## src/rtl/fetch_stage_if.sv

```systemverilog
// Instruction-memory request/acknowledge port between the fetch stage (master)
// and the instruction memory (slave).
interface fetch_stage_if #(
    parameter int ADDR_W = 32
);
    logic              imem_req;
    logic [ADDR_W-1:0] imem_addr;
    logic              imem_ack;
    logic [31:0]       imem_rdata;

    modport master (output imem_req, imem_addr, input imem_ack, imem_rdata);
    modport slave  (input imem_req, imem_addr, output imem_ack, imem_rdata);
endinterface

```

## src/rtl/fetch_stage.sv

```systemverilog
// MIPS instruction-fetch stage: owns the PC, drives the imem req/ack port and
// loads the IF/ID register, with a one-entry skid buffer for decode stalls.
module fetch_stage #(
    parameter int                ADDR_W    = 32,
    parameter logic [ADDR_W-1:0] RESET_PC  = '0,
    parameter logic [31:0]       NOP_INSTR = 32'h0000_0000
) (
    input  logic              clk,
    input  logic              rst_n,
    input  logic              holdPC,
    input  logic              holdIF_ID,
    input  logic              branch_taken,
    input  logic [ADDR_W-1:0] branch_target,
    fetch_stage_if.master     imem,
    output logic [31:0]       IF_ID_instruction,
    output logic [ADDR_W-1:0] IF_ID_pc_plus4,
    output logic              IF_ID_valid
);
    localparam logic [1:0] IDLE  = 2'd0;
    localparam logic [1:0] BUSY  = 2'd1;
    localparam logic [1:0] FULL  = 2'd2;
    localparam logic [1:0] DRAIN = 2'd3;

    logic [1:0]        state, state_nxt;
    logic [ADDR_W-1:0] pc, pc_nxt;
    logic              req_nxt;
    logic [ADDR_W-1:0] addr_nxt, addr_plus4;
    // Skid occupancy is implied by state == FULL; no separate valid bit.
    logic [31:0]       skid_instr, skid_instr_nxt;
    logic [ADDR_W-1:0] skid_pc4, skid_pc4_nxt;
    logic [31:0]       ifid_instr_nxt;
    logic [ADDR_W-1:0] ifid_pc4_nxt;
    logic              ifid_valid_nxt;

    assign addr_plus4 = imem.imem_addr + ADDR_W'(4);

    always_comb begin
        state_nxt      = state;
        pc_nxt         = pc;
        req_nxt        = imem.imem_req;
        addr_nxt       = imem.imem_addr;
        skid_instr_nxt = skid_instr;
        skid_pc4_nxt   = skid_pc4;
        ifid_instr_nxt = IF_ID_instruction;
        ifid_pc4_nxt   = IF_ID_pc_plus4;
        ifid_valid_nxt = IF_ID_valid;

        // Decode not stalled: default to a bubble unless something loads below.
        if (!holdIF_ID) begin
            ifid_instr_nxt = NOP_INSTR;
            ifid_valid_nxt = 1'b0;
        end

        case (state)
            IDLE: begin
                if (!branch_taken && !holdPC) begin
                    req_nxt   = 1'b1;
                    addr_nxt  = pc;
                    state_nxt = BUSY;
                end
            end
            BUSY: begin
                if (imem.imem_ack) begin
                    req_nxt   = 1'b0;
                    state_nxt = IDLE;
                    if (!branch_taken) begin
                        pc_nxt = addr_plus4;
                        if (holdIF_ID) begin
                            skid_instr_nxt = imem.imem_rdata;
                            skid_pc4_nxt   = addr_plus4;
                            state_nxt      = FULL;
                        end else begin
                            ifid_instr_nxt = imem.imem_rdata;
                            ifid_pc4_nxt   = addr_plus4;
                            ifid_valid_nxt = 1'b1;
                            if (!holdPC) begin
                                req_nxt   = 1'b1;
                                addr_nxt  = addr_plus4;
                                state_nxt = BUSY;
                            end
                        end
                    end
                end else if (branch_taken) begin
                    // Request must stay up until the memory answers; answer is dropped.
                    state_nxt = DRAIN;
                end
            end
            FULL: begin
                if (branch_taken) begin
                    state_nxt = IDLE;
                end else if (!holdIF_ID) begin
                    ifid_instr_nxt = skid_instr;
                    ifid_pc4_nxt   = skid_pc4;
                    ifid_valid_nxt = 1'b1;
                    state_nxt      = IDLE;
                end
            end
            DRAIN: begin
                if (imem.imem_ack) begin
                    req_nxt   = 1'b0;
                    state_nxt = IDLE;
                end
            end
            default: state_nxt = IDLE;
        endcase

        // Redirect wins over both holds and over anything loaded above.
        if (branch_taken) begin
            pc_nxt         = branch_target & ~{{(ADDR_W-2){1'b0}}, 2'b11};
            ifid_instr_nxt = NOP_INSTR;
            ifid_valid_nxt = 1'b0;
        end
    end

    always_ff @(posedge clk or negedge rst_n) begin
        if (!rst_n) begin
            state             <= IDLE;
            pc                <= RESET_PC;
            imem.imem_req     <= 1'b0;
            imem.imem_addr    <= RESET_PC;
            skid_instr        <= NOP_INSTR;
            skid_pc4          <= '0;
            IF_ID_instruction <= NOP_INSTR;
            IF_ID_pc_plus4    <= '0;
            IF_ID_valid       <= 1'b0;
        end else begin
            state             <= state_nxt;
            pc                <= pc_nxt;
            imem.imem_req     <= req_nxt;
            imem.imem_addr    <= addr_nxt;
            skid_instr        <= skid_instr_nxt;
            skid_pc4          <= skid_pc4_nxt;
            IF_ID_instruction <= ifid_instr_nxt;
            IF_ID_pc_plus4    <= ifid_pc4_nxt;
            IF_ID_valid       <= ifid_valid_nxt;
        end
    end
endmodule

```

## src/flat_wrapper.sv

```systemverilog
// flat-port wrapper written by rule: the top's interface ports become plain ports
module fetch_stage_flat 
#(
    parameter int                ADDR_W    = 32,
    parameter logic [ADDR_W-1:0] RESET_PC  = '0,
    parameter logic [31:0]       NOP_INSTR = 32'h0000_0000
)
  (clk, rst_n, holdPC, holdIF_ID, branch_taken, branch_target, IF_ID_instruction, IF_ID_pc_plus4, IF_ID_valid, imem_imem_req, imem_imem_addr, imem_imem_ack, imem_imem_rdata);
  fetch_stage_if #(.ADDR_W(ADDR_W)) imem_i ();
  input  logic clk;
  input  logic rst_n;
  input  logic holdPC;
  input  logic holdIF_ID;
  input  logic branch_taken;
  input  logic [ADDR_W-1:0] branch_target;
  output logic [31:0] IF_ID_instruction;
  output logic [ADDR_W-1:0] IF_ID_pc_plus4;
  output logic IF_ID_valid;
  output wire logic [$bits(imem_i.imem_req)-1:0] imem_imem_req;
  output wire logic [$bits(imem_i.imem_addr)-1:0] imem_imem_addr;
  input wire logic [$bits(imem_i.imem_ack)-1:0] imem_imem_ack;
  input wire logic [$bits(imem_i.imem_rdata)-1:0] imem_imem_rdata;
  assign imem_imem_req = imem_i.imem_req;
  assign imem_imem_addr = imem_i.imem_addr;
  assign imem_i.imem_ack = imem_imem_ack;
  assign imem_i.imem_rdata = imem_imem_rdata;
  fetch_stage #(.ADDR_W(ADDR_W), .RESET_PC(RESET_PC), .NOP_INSTR(NOP_INSTR)) u_core (.clk(clk), .rst_n(rst_n), .holdPC(holdPC), .holdIF_ID(holdIF_ID), .branch_taken(branch_taken), .branch_target(branch_target), .imem(imem_i), .IF_ID_instruction(IF_ID_instruction), .IF_ID_pc_plus4(IF_ID_pc_plus4), .IF_ID_valid(IF_ID_valid));
endmodule
```

## config.mk

```make
export PLATFORM = ihp-sg13g2
export DESIGN_NAME = fetch_stage_flat
export DESIGN_NICKNAME = d
export VERILOG_FILES = /design/src/rtl/fetch_stage_if.sv /design/src/rtl/fetch_stage.sv /design/src/flat_wrapper.sv
export SDC_FILE = /design/constraint.sdc
export NUM_CORES = 1
export LEC_CHECK = 0
export BUFFER_PORTS_ARGS = -buffer_cell sg13g2_buf_2
export CAP_MARGIN = 30
export CORE_MARGIN = 25
export CORE_UTILIZATION = 35
export DETAILED_ROUTE_END_ITERATION = 8
export GPL_TIMING_DRIVEN = 0
export PLACE_DENSITY = 0.59
export SYNTH_ARGS = -nofsm -noshare
export SYNTH_HDL_FRONTEND = slang
export SYNTH_SLANG_ARGS = --single-unit
```

## constraint.sdc

```tcl
create_clock -name clk -period 1.55 [get_ports clk]
set_clock_uncertainty 0.2 [all_clocks]
set_input_delay 0.0775 -clock clk [delete_from_list [all_inputs] [get_ports clk]]
set_output_delay 0.0775 -clock clk [all_outputs]
set_load 0.03 [all_outputs]
```

==> run metrics, run 1 <==
All-Layer GR Usage 9.46%; CTS root buffer buf_8; cell count of the worst reg-to-reg path 10; worst-path fanout max 5; final wirelength 57,500 um; worst r2r src u_core.imem.imem_addr[5]$_DFFE_PN0P_; Yosys reg bits 196; DRC errors left 0; Util after Layout 50.5%; mapped cell area 0.0179 mm2; worst slew pin tran 0.289 ns; vias per cell 6.63; vias in the first global route 10,100; hold crit path type in2reg; worst vdd ir 11.9 mV; P per Cell Area 746 mW/mm2; Hold Fails Final Rpt 0; first-pass GRT wire length 80,200 um; layout cell share with drive strength beyond 1 27.9%; GP Congestion 0.519; clock tree buffer depth 3; switch share 26.7%; CTS tree done; Setup crit end kind flop; die width 276 um; sequential area share after synthesis 53.7%; diode count 0; synthesized area per cell 17.1 um2; clock-pin transition on the worst setup and hold timing paths 0.03 ns; top_reg_cell synth dfrbpq_1; vias 10,300; RSZ-0062 raised after global routing true; clock tree sinks 196; Detailed Place HPWL 43,300 um; antenna-violating nets left 0; max-fanout violation count 1; first drt pass iteration count 5; Syn-to-layout area delta 41.8%; internal reg-to-reg setup slack -0.11 ns; CTS Buf Count 49; # setup viols final 31; 1st-iter DRT viols 810; Initial Utilization 35.6%; Final Cycle Share 107%; H-tree Lvls 5; crit start category flop; Max Slew Vio Count 0; final worst path period need 1.66 ns; Comb power frac 25.0%; WHS Path Cells 4; failing checks fanout limit, setup timing; CP required 1.61 ns; status complete, but fails checks; dpl ws -0.568 ns; Die ar. 0.0762 mm2; Net Switching 0.00505 W; Setup CP Type reg2reg; Internal 0.0139 W; fmax 602 MHz; post-route setup slack -0.111 ns; Slew Limit Headroom 88.5%; FF-to-FF End u_core.skid_pc4[18]$_DFFE_PN0P_; antenna violations before repair 0; Worst Path Arrival 1.72 ns; Die Ht 276 um; leakage 1760 nW; Clk network pwr share 25.2%; Max Cap Viol 0; Final #Nets 1,620; Ports 168; Overflow after GRT 0; WHS Endpoint u_core.pc[22]$_DFFE_PN0P_; # rows 59; n_taps 0; core box area 0.0502 mm2; Hold Crit Start branch_target[22]; Port Buf Inserts 163; share of power burned in registers 49.8%; Routed WL per cell 37.0 um; synth unique cells 31; Layout fillers 2,821; Mapped Cells 1,044; synth warn 1; syn nets 1,114; Skew-Pair Late Insertion Delay 0.39 ns; largest net degree at the start of global routing 17
## registers in the layout (all words and copies together), names as in the netlist
| signal | count |
|---|---|
| u_core.imem.imem_req | 1 |
| u_core.imem.imem_addr | 32 |
| u_core.IF_ID_pc_plus4 | 32 |
| u_core.IF_ID_valid | 1 |
| u_core.IF_ID_instruction | 32 |
| u_core.state | 2 |
| u_core.skid_pc4 | 32 |
| u_core.pc | 32 |
| u_core.skid_instr | 32 |
## synth_stat cells, types with 21 or more instances
master      n  area share [%]
a21oi_1    63             3.2
a221oi_1   35             2.8
a22oi_1    26             1.6
buf_1      84             3.4
buf_2      21             1.1
dfrbpq_1  196              54
inv_1      29            0.88
mux2_1     43             4.4
nand2_1    73             3.0
nand3_1    24             1.2
nor2_1     56             2.3
nor2b_1    47             2.4
nor3_1     66             3.4
o21ai_1   152             7.7
## timing repair
item | in CTS | in global routing
gates resized for setup | 161 | 86
pin swaps | 53 | 53
setup endpoints to repair | 175 | 137
setup buffers | 52 | 44
endpoints found under the hold margin | 107 | 32
hold buffers | 70 | 31
## through the flow
stage | cell area (um2) | setup TNS, ns | hold slack, ns | instances | power, W
finish | 25400 | -1.26 | 0.0470 | 1553 | 0.0189
floorplan | 17900 | 0 | -0.0255 | 1044 | 0.0117
global placement | 19400 | -297.88 | 0.0490 | 1207 | 0.0132
global route | 25400 | -4.94 | 0.00405 | 1553 | 0.0196
detailed placement | 20200 | -48.40 | 0.0524 | 1317 | 0.0134
CTS | 24000 | -0.624 | 0.00848 | 1483 | 0.0186
## power groups by stage
stage / clock (W) / sequential [W] / combinational [W]
2_1_floorplan: 0 / 0.00991 / 0.00177
3_3_place_gp: 0 / 0.00942 / 0.00381
3_5_place_dp: 0 / 0.00940 / 0.00398
4_1_cts: 0.00475 / 0.00938 / 0.00443
5_1_grt: 0.00501 / 0.00952 / 0.00508
6_report: 0.00477 / 0.00942 / 0.00473
## critical path: stages, from the launching register on
cell and delay (ns):
dfrbpq_2 0.20, buf_8 0.07, nand4_1 0.16, buf_4 0.14, nor4_2 0.14, buf_2 0.14, nand3_1 0.10, xor2_1 0.12
buf_2 0.11, buf_8 0.08, o21ai_1 0.08
## placed cells by master (no fill, tap or decap), drive strengths merged
cell / synthesis / layout
a21o: 7 / 7
a21oi: 63 / 63
a221oi: 35 / 35
a22oi: 26 / 26
and2: 6 / 6
and3: 19 / 19
and4: 5 / 5
buf: 113 / 517
dfrbpq: 196 / 196
dlygate4sd3: 0 / 101
inv: 29 / 33
mux2: 43 / 43
nand2: 73 / 73
nand2b: 13 / 13
nand3: 24 / 24
nand3b: 3 / 3
nand4: 18 / 18
nor2: 56 / 56
nor2b: 47 / 47
nor3: 67 / 67
nor4: 18 / 18
o21ai: 152 / 152
or2: 6 / 6
or3: 1 / 1
or4: 4 / 4
xnor2: 14 / 14
xor2: 6 / 6
## kinds of logic (layout without fill, tap and decap cells)
logic type      Yosys count  count (layout)  share of synthesized area (%)
xor+xnor                 20              20                           1.62
compound gates          283             283                           15.8
flops                   196             196                           53.7
simple gates            360             360                           18.3
mux                      43              43                           4.37
buf+inv                 142             651                           6.16
## how the worst max path moves through the flow
| stage | from | end | slack, ns | cells past startpoint |
|---|---|---|---|---|
| 5_1_grt | u_core.imem.imem_addr[4]$_DFFE_PN0P_ | u_core.pc[27]$_DFFE_PN0P_ | -0.16 | 9 |
| 6_report | u_core.imem.imem_addr[5]$_DFFE_PN0P_ | u_core.skid_pc4[18]$_DFFE_PN0P_ | -0.11 | 10 |
| 3_5_place_dp | u_core.state[0]$_DFFE_PN0P_ | u_core.imem.imem_addr[18]$_DFFE_PN0P_ | -0.57 | 10 |
| 3_3_place_gp | rst_n | u_core.skid_instr[17]$_DFFE_PN0P_ | -1.56 | 1 |
| 2_1_floorplan | u_core.imem.imem_addr[8]$_DFFE_PN0P_ | u_core.IF_ID_pc_plus4[18]$_DFFE_PN0P_ | 0.002 | 7 |
| 4_1_cts | u_core.imem.imem_addr[2]$_DFFE_PN0P_ | u_core.pc[28]$_DFFE_PN0P_ | -0.05 | 9 |
## layer usage
metal | GRT usage, % | vias up | routed length [um]
Metal1 | - | 4873 | -
Metal2 | 21.9 | 4896 | 26800
Metal5 | 0.144 | - | 448
Metal4 | 0.337 | 23 | 3960
Metal3 | 16.0 | 507 | 26300
## cell type report
cell class | instances | area (um2) | share of cell area (%)
Timing Repair Buffer | 469 | 5370 | 21.2
Clock inverter | 4 | 21.8 | 0.0859
Multi-Input combinational cell | 706 | 7560 | 29.8
Sequential cell | 196 | 9630 | 38.0
Buffer | 99 | 1100 | 4.34
Clock buffer | 50 | 1510 | 5.96
Inverter | 29 | 160 | 0.630
No activity file was read; power rests on OpenSTA's default activity.
==> inputs of run 2 (changes only) <==
- CORE_MARGIN: 25 -> default
- PLACE_DENSITY: 0.59 -> 0.57
- clock period: 1.55 -> 2.1 ns (I/O delays scaled with it)
==> run metrics, run 2 (synthesized netlist as in run 1, its figures left out) <==
status complete, but fails checks; failing checks fanout limit; Setup CP Type reg2reg; Slew Limit Headroom 85.3%; clock-pin transition on the worst setup and hold timing paths 0.03 ns; final wirelength 53,800 um; FF-to-FF End u_core.IF_ID_pc_plus4[30]$_DFFE_PN0P_; CTS tree done; core box area 0.0503 mm2; All-Layer GR Usage 10.2%; Worst Setup EP u_core.IF_ID_pc_plus4[30]$_DFFE_PN0P_; clock tree sinks 196; Worst Path Arrival 2.03 ns; DRC errors left 0; clock tree buffer depth 3; highest layer used for signal routing Metal5; GP Congestion 0.506; 1st-iter DRT viols 698; Setup crit end kind flop; fmax 504 MHz; P per Cell Area 585 mW/mm2; n_taps 0; # setup viols final 0; vias 9,664; cell count of the worst reg-to-reg path 10; Die ar. 0.0681 mm2; Final Cycle Share 94.5%; worst vdd ir 5.74 mV; Hold Fails Final Rpt 0; # rows 59; leakage 1860 nW; first drt pass iteration count 7; diode count 0; Overflow after GRT 0; Initial Utilization 35.5%; Routed WL per cell 37.3 um; Metal3 Wirelength 26,300 um; vias per cell 6.70; Max Slew Vio Count 0; dpl ws -0.0191 ns; Max Cap Viol 0; worst slew pin tran 0.368 ns; H-tree Lvls 5; Port Buf Inserts 163; internal reg-to-reg setup slack 0.11 ns; Ports 168; antenna-violating nets left 0; Die Ht 261 um; Detailed Place HPWL 42,400 um; Final Non-Filler Cells 1,442; RSZ-0062 raised after global routing false; Skew-Pair Late Insertion Delay 0.38 ns; first-pass GRT wire length 77,500 um; DRT Metal2 WL 24,900 um; worst r2r src u_core.imem.imem_addr[16]$_DFFE_PN0P_; hold crit path type in2async; post-route setup slack 0.115 ns; commonest non-fill, non-tap cell in the layout dfrbpq_1; Syn-to-layout area delta 27.8%; max-fanout violation count 1; final worst path period need 1.99 ns; vias in the first global route 9,789; CTS Buf Count 49; Cells after DPL 1,315; largest net degree at the start of global routing 17; critical path launch point u_core.imem.imem_addr[16]$_DFFE_PN0P_; die width 261 um; most frequent cells in the layout dfrbpq_1 (196), buf_2 (194), buf_1 (190); antenna violations before repair 0; CTS root buffer buf_8; Metal4 WL 2530 um; layout cell share with drive strength beyond 1 17.8%; CP required 2.15 ns; Final #Nets 1,510; crit start category flop; worst-path fanout max 8
-- run 2: changes by cell type in the layout (fill, tap and decap cells not counted), moves of 18 or more --
cell,change
dfrbpq_1,+18
dfrbpq_2,-18
buf_2,-29
buf_8,-35
buf_4,-24
dlygate4sd3_1,-35
-- run 2: metrics by stage --
step           power [W]  setup TNS [ns]  instance area (um2)  utilization (%)  hold WS (ns)
2_1_floorplan    0.00858               0                17900                -       0.00201
3_5_place_dp     0.00981         -0.0492                20100             40.0        0.0757
3_3_place_gp     0.00971         -178.61                19400             38.5        0.0725
4_1_cts           0.0134               0                22700             45.2       0.00448
6_report          0.0134               0                22800             45.4        0.0259
5_1_grt           0.0139               0                22800             45.4        0.0216
-- run 2: report_power, final --
group | total, W | switching, W | internal, W
registers | 0.00692 | 0.000445 | 0.00647
clock network | 0.00346 | 0.00119 | 0.00227
logic | 0.00297 | 0.00187 | 0.00110
-- run 2: worst min path at each step --
stage | start | endpoint | cells after the start
2_1_floorplan | rst_n | u_core.IF_ID_instruction[0]$_DFF_PN0_ | 0
3_3_place_gp | u_core.skid_pc4[18]$_DFFE_PN0P_ | u_core.skid_pc4[18]$_DFFE_PN0P_ | 2
3_5_place_dp | u_core.IF_ID_pc_plus4[5]$_DFFE_PN0P_ | u_core.IF_ID_pc_plus4[5]$_DFFE_PN0P_ | 2
4_1_cts | rst_n | u_core.skid_pc4[29]$_DFFE_PN0P_ | 2
5_1_grt | rst_n | u_core.skid_pc4[29]$_DFFE_PN0P_ | 2
6_report | rst_n | u_core.skid_pc4[22]$_DFFE_PN0P_ | 2
-- run 2: timing repair --
item / CTS / global route
setup buffers: 0 / 8
pin swaps: 0 / 2
hold buffers: 66 / 0
resized for setup: 2 / 8
hold endpoints to repair: 102 / 0
setup endpoints to repair: 11 / 43
-- run 2: critical path, stage by stage, from the launching register on --
cell,delay (ns)
dfrbpq_1,0.19
buf_2,0.08
buf_1,0.15
nand4_1,0.13
buf_2,0.12
buf_4,0.08
buf_1,0.17
nor3_1,0.25
nand3_1,0.14
a221oi_1,0.27
nor3_1,0.10
-- run 2: cell type report --
| class | count | area [um2] |
|---|---|---|
| fillers | 3021 | 27500 |
| flip-flops and latches | 196 | 9600 |
| multi-input cells | 706 | 7190 |
| repair buffers | 345 | 3420 |
| clock buffers | 49 | 1500 |
| plain buffers | 113 | 943 |
| inverters | 29 | 158 |
| clock inverters | 4 | 21.8 |
-- run 2: layer usage --
metal   global-route usage, %  vias to the layer above
Metal5                 0.0303                        -
Metal2                   23.0                     4652
Metal3                   17.9                      347
Metal1                      -                     4647
Metal4                  0.355                       18
==> inputs of run 3 (changes only) <==
- ABC_AREA: default -> 1
- PLACE_DENSITY: 0.57 -> default
==> run metrics, run 3 <==
failing checks fanout limit; CTS tree done; Skew-Pair Late Insertion Delay 0.37 ns; largest net degree at the start of global routing 17; switch share 28.1%; All-Layer GR Usage 9.38%; synth unique cells 21; Ports 168; CTS root buffer buf_8; H-tree Lvls 5; top_reg_cell synth dfrbpq_1; final wirelength 44,600 um; share of power burned in registers 50.7%; leakage 1630 nW; Layout fillers 2,635; dpl ws -0.607 ns; Routed WL per cell 33.4 um; internal reg-to-reg setup slack 0.03 ns; WHS Path Cells 4; Crit-path slowest cell dfrbpq_2; max incr delay on CP 0.21 ns; Metal3 Wirelength 19,700 um; Final #Nets 1,405; commonest non-fill, non-tap cell in the layout dfrbpq_1; vias 8,486; Die Ht 249 um; Util after Layout 47.4%; vias in the first global route 8,758; most frequent cells in the layout dfrbpq_1 (193), buf_2 (185), buf_1 (157); status complete, but fails checks; worst-path cell chain nand3_1 > nor3_2 > nand4_1 > buf_2 > nor3_2 > buf_1 > buf_2 > nand3_1 > inv_1 > nand3_1 > nor2b_1 > inv_2 > a21oi_2 > a21o_1; Max Slew Vio Count 0; Internal 0.0106 W; cell count of the worst reg-to-reg path 14; mapped cell area 0.0161 mm2; Fin Hold WS 0.0318 ns; final worst path period need 2.07 ns; FF-to-FF End u_core.IF_ID_pc_plus4[20]$_DFFE_PN0P_; first-pass GRT wire length 65,700 um; post-route setup slack 0.0300 ns; DRT Metal2 WL 22,700 um; hold crit path type in2reg; vias per cell 6.35; Metal4 WL 2160 um; Overflow after GRT 0; worst vdd ir 14.1 mV; WHS Endpoint u_core.IF_ID_instruction[26]$_DFF_PN0_; synth top area cells dfrbpq_1 (60%), o21ai_1 (6.7%), a21oi_1 (6.0%); die width 249 um; Syn-to-layout area delta 33.4%; Mapped Cells 919; antenna-violating nets left 0; # setup viols final 0; n_taps 0; CP most frequent cell nand3_1; synth warn 1; diode count 0; DRC errors left 0; Commonest cells post-synth dfrbpq_1 (196), o21ai_1 (118), nand2_1 (111), a21oi_1 (106), inv_1 (88); Clk network pwr share 23.5%; Power Total 0.0147 W; layout cell share with drive strength beyond 1 20.3%; highest layer used for signal routing Metal5; Setup TNS Final 0 ns; Worst Path Arrival 2.13 ns; fmax 483 MHz; multi-input logic area 0.00561 mm2; CTS Buf Count 49; Slew Limit Headroom 88.7%; Port Buf Inserts 163; clock tree buffer depth 3; critical path launch point u_core.imem.imem_addr[3]$_DFFE_PN0P_; Setup CP Type reg2reg; CP required 2.16 ns; Die ar. 0.0622 mm2; Seq. cell area 0.00961 mm2; Initial Utilization 35.5%; 1st-iter DRT viols 541; Comb power frac 25.8%; Yosys reg bits 196; worst-path fanout max 4; Net Switching 0.00413 W; max-fanout violation count 1; antenna violations before repair 0; Detailed Place HPWL 33,200 um; Setup crit end kind flop; syn nets 989; Top delay family on crit path simple AND/OR/NAND/NOR gates; GP Congestion 0.506; Final Cycle Share 98.6%; # rows 56; clock-pin transition on the worst setup and hold timing paths 0.03 ns; clock tree sinks 196; Synth top area share 59.7%; P per Cell Area 687 mW/mm2; synthesized area per cell 17.5 um2; worst r2r src u_core.imem.imem_addr[3]$_DFFE_PN0P_; RSZ-0062 raised after global routing true; Buf+Inv Stages, Crit Path 5; sequential area share after synthesis 59.7%; core box area 0.0452 mm2; Hold Crit Start holdIF_ID; cell with the most instances after synthesis dfrbpq_1; dominant cell type by area after synthesis dfrbpq_1; worst slew pin tran 0.284 ns; crit start category flop; Hold Fails Final Rpt 0; Max Cap Viol 0; first drt pass iteration count 5
-- run 3: cell types whose count changed in the layout (fill, tap and decap cells not counted), moves of 15 or more --
cell	change
nor3_1	-62
inv_1	+53
a22oi_1	+51
nor2b_1	-45
a21oi_1	+40
a221oi_1	-35
nand2_1	+34
o21ai_1	-34
buf_1	-33
and3_1	-19
a21o_1	+16
nand3_1	-16
nand4_1	-15
-- run 3: worst min-delay path: stages --
cell     delay, ns
buf_1         0.15
buf_1         0.15
a22oi_1       0.09
a21oi_1       0.07
-- run 3: kinds of logic (layout without fill, tap and decap cells) --
group | count (synthesis) | in the layout | synth area share (%)
buf+inv | 149 | 567 | 5.78
compound gates | 324 | 324 | 19.7
xor+xnor | 19 | 19 | 1.72
flops | 196 | 196 | 59.7
mux | 32 | 32 | 3.61
simple gates | 199 | 199 | 9.48
-- run 3: worst max path at each step --
| stage | end | slack (ns) | cells past startpoint |
|---|---|---|---|
| 6_report | u_core.IF_ID_pc_plus4[20]$_DFFE_PN0P_ | 0.03 | 14 |
| 5_1_grt | u_core.pc[28]$_DFFE_PN0P_ | -0.09 | 14 |
| 4_1_cts | u_core.IF_ID_pc_plus4[23]$_DFFE_PN0P_ | 0.006 | 13 |
| 3_5_place_dp | u_core.pc[30]$_DFFE_PN0P_ | -0.61 | 10 |
| 3_3_place_gp | u_core.IF_ID_instruction[16]$_DFF_PN0_ | -1.02 | 1 |
| 2_1_floorplan | u_core.pc[30]$_DFFE_PN0P_ | -0.03 | 10 |
-- run 3: timing repair --
item / CTS / global route
endpoints found under the setup margin: 128 / 96
endpoints found under the hold margin: 101 / 0
hold buffers: 78 / 0
resized for setup: 17 / 31
pin swaps: 8 / 15
setup buffers: 15 / 18
-- run 3: through the flow --
stage	instances	instance area (um2)
4_1_cts	1319	21200
3_5_place_dp	1173	18200
3_3_place_gp	1082	17600
5_1_grt	1337	21400
6_report	1337	21400
2_1_floorplan	919	16100
-- run 3: per-layer routing --
metal / up-vias / global-route usage, %
Metal4: 2 / 0.462
Metal3: 280 / 14.8
Metal1: 4163 / -
Metal2: 4041 / 23.2
Metal5: - / 0
-- run 3: power groups by stage --
| stage | combinational (W) | sequential [W] | clock [W] |
|---|---|---|---|
| 4_1_cts | 0.00373 | 0.00745 | 0.00348 |
| 3_3_place_gp | 0.00332 | 0.00750 | 0 |
| 5_1_grt | 0.00414 | 0.00755 | 0.00365 |
| 3_5_place_dp | 0.00350 | 0.00751 | 0 |
| 2_1_floorplan | 0.00159 | 0.00793 | 0 |
| 6_report | 0.00379 | 0.00746 | 0.00347 |
-- run 3: area by class of cell --
type / count / area share, %
multi-input cells: 574 / 26.2
flip-flops and latches: 196 / 44.8
repair buffers: 365 / 17.4
clock inverters: 4 / 0.102
inverters: 88 / 2.30
clock buffers: 49 / 7.02
plain buffers: 61 / 2.14
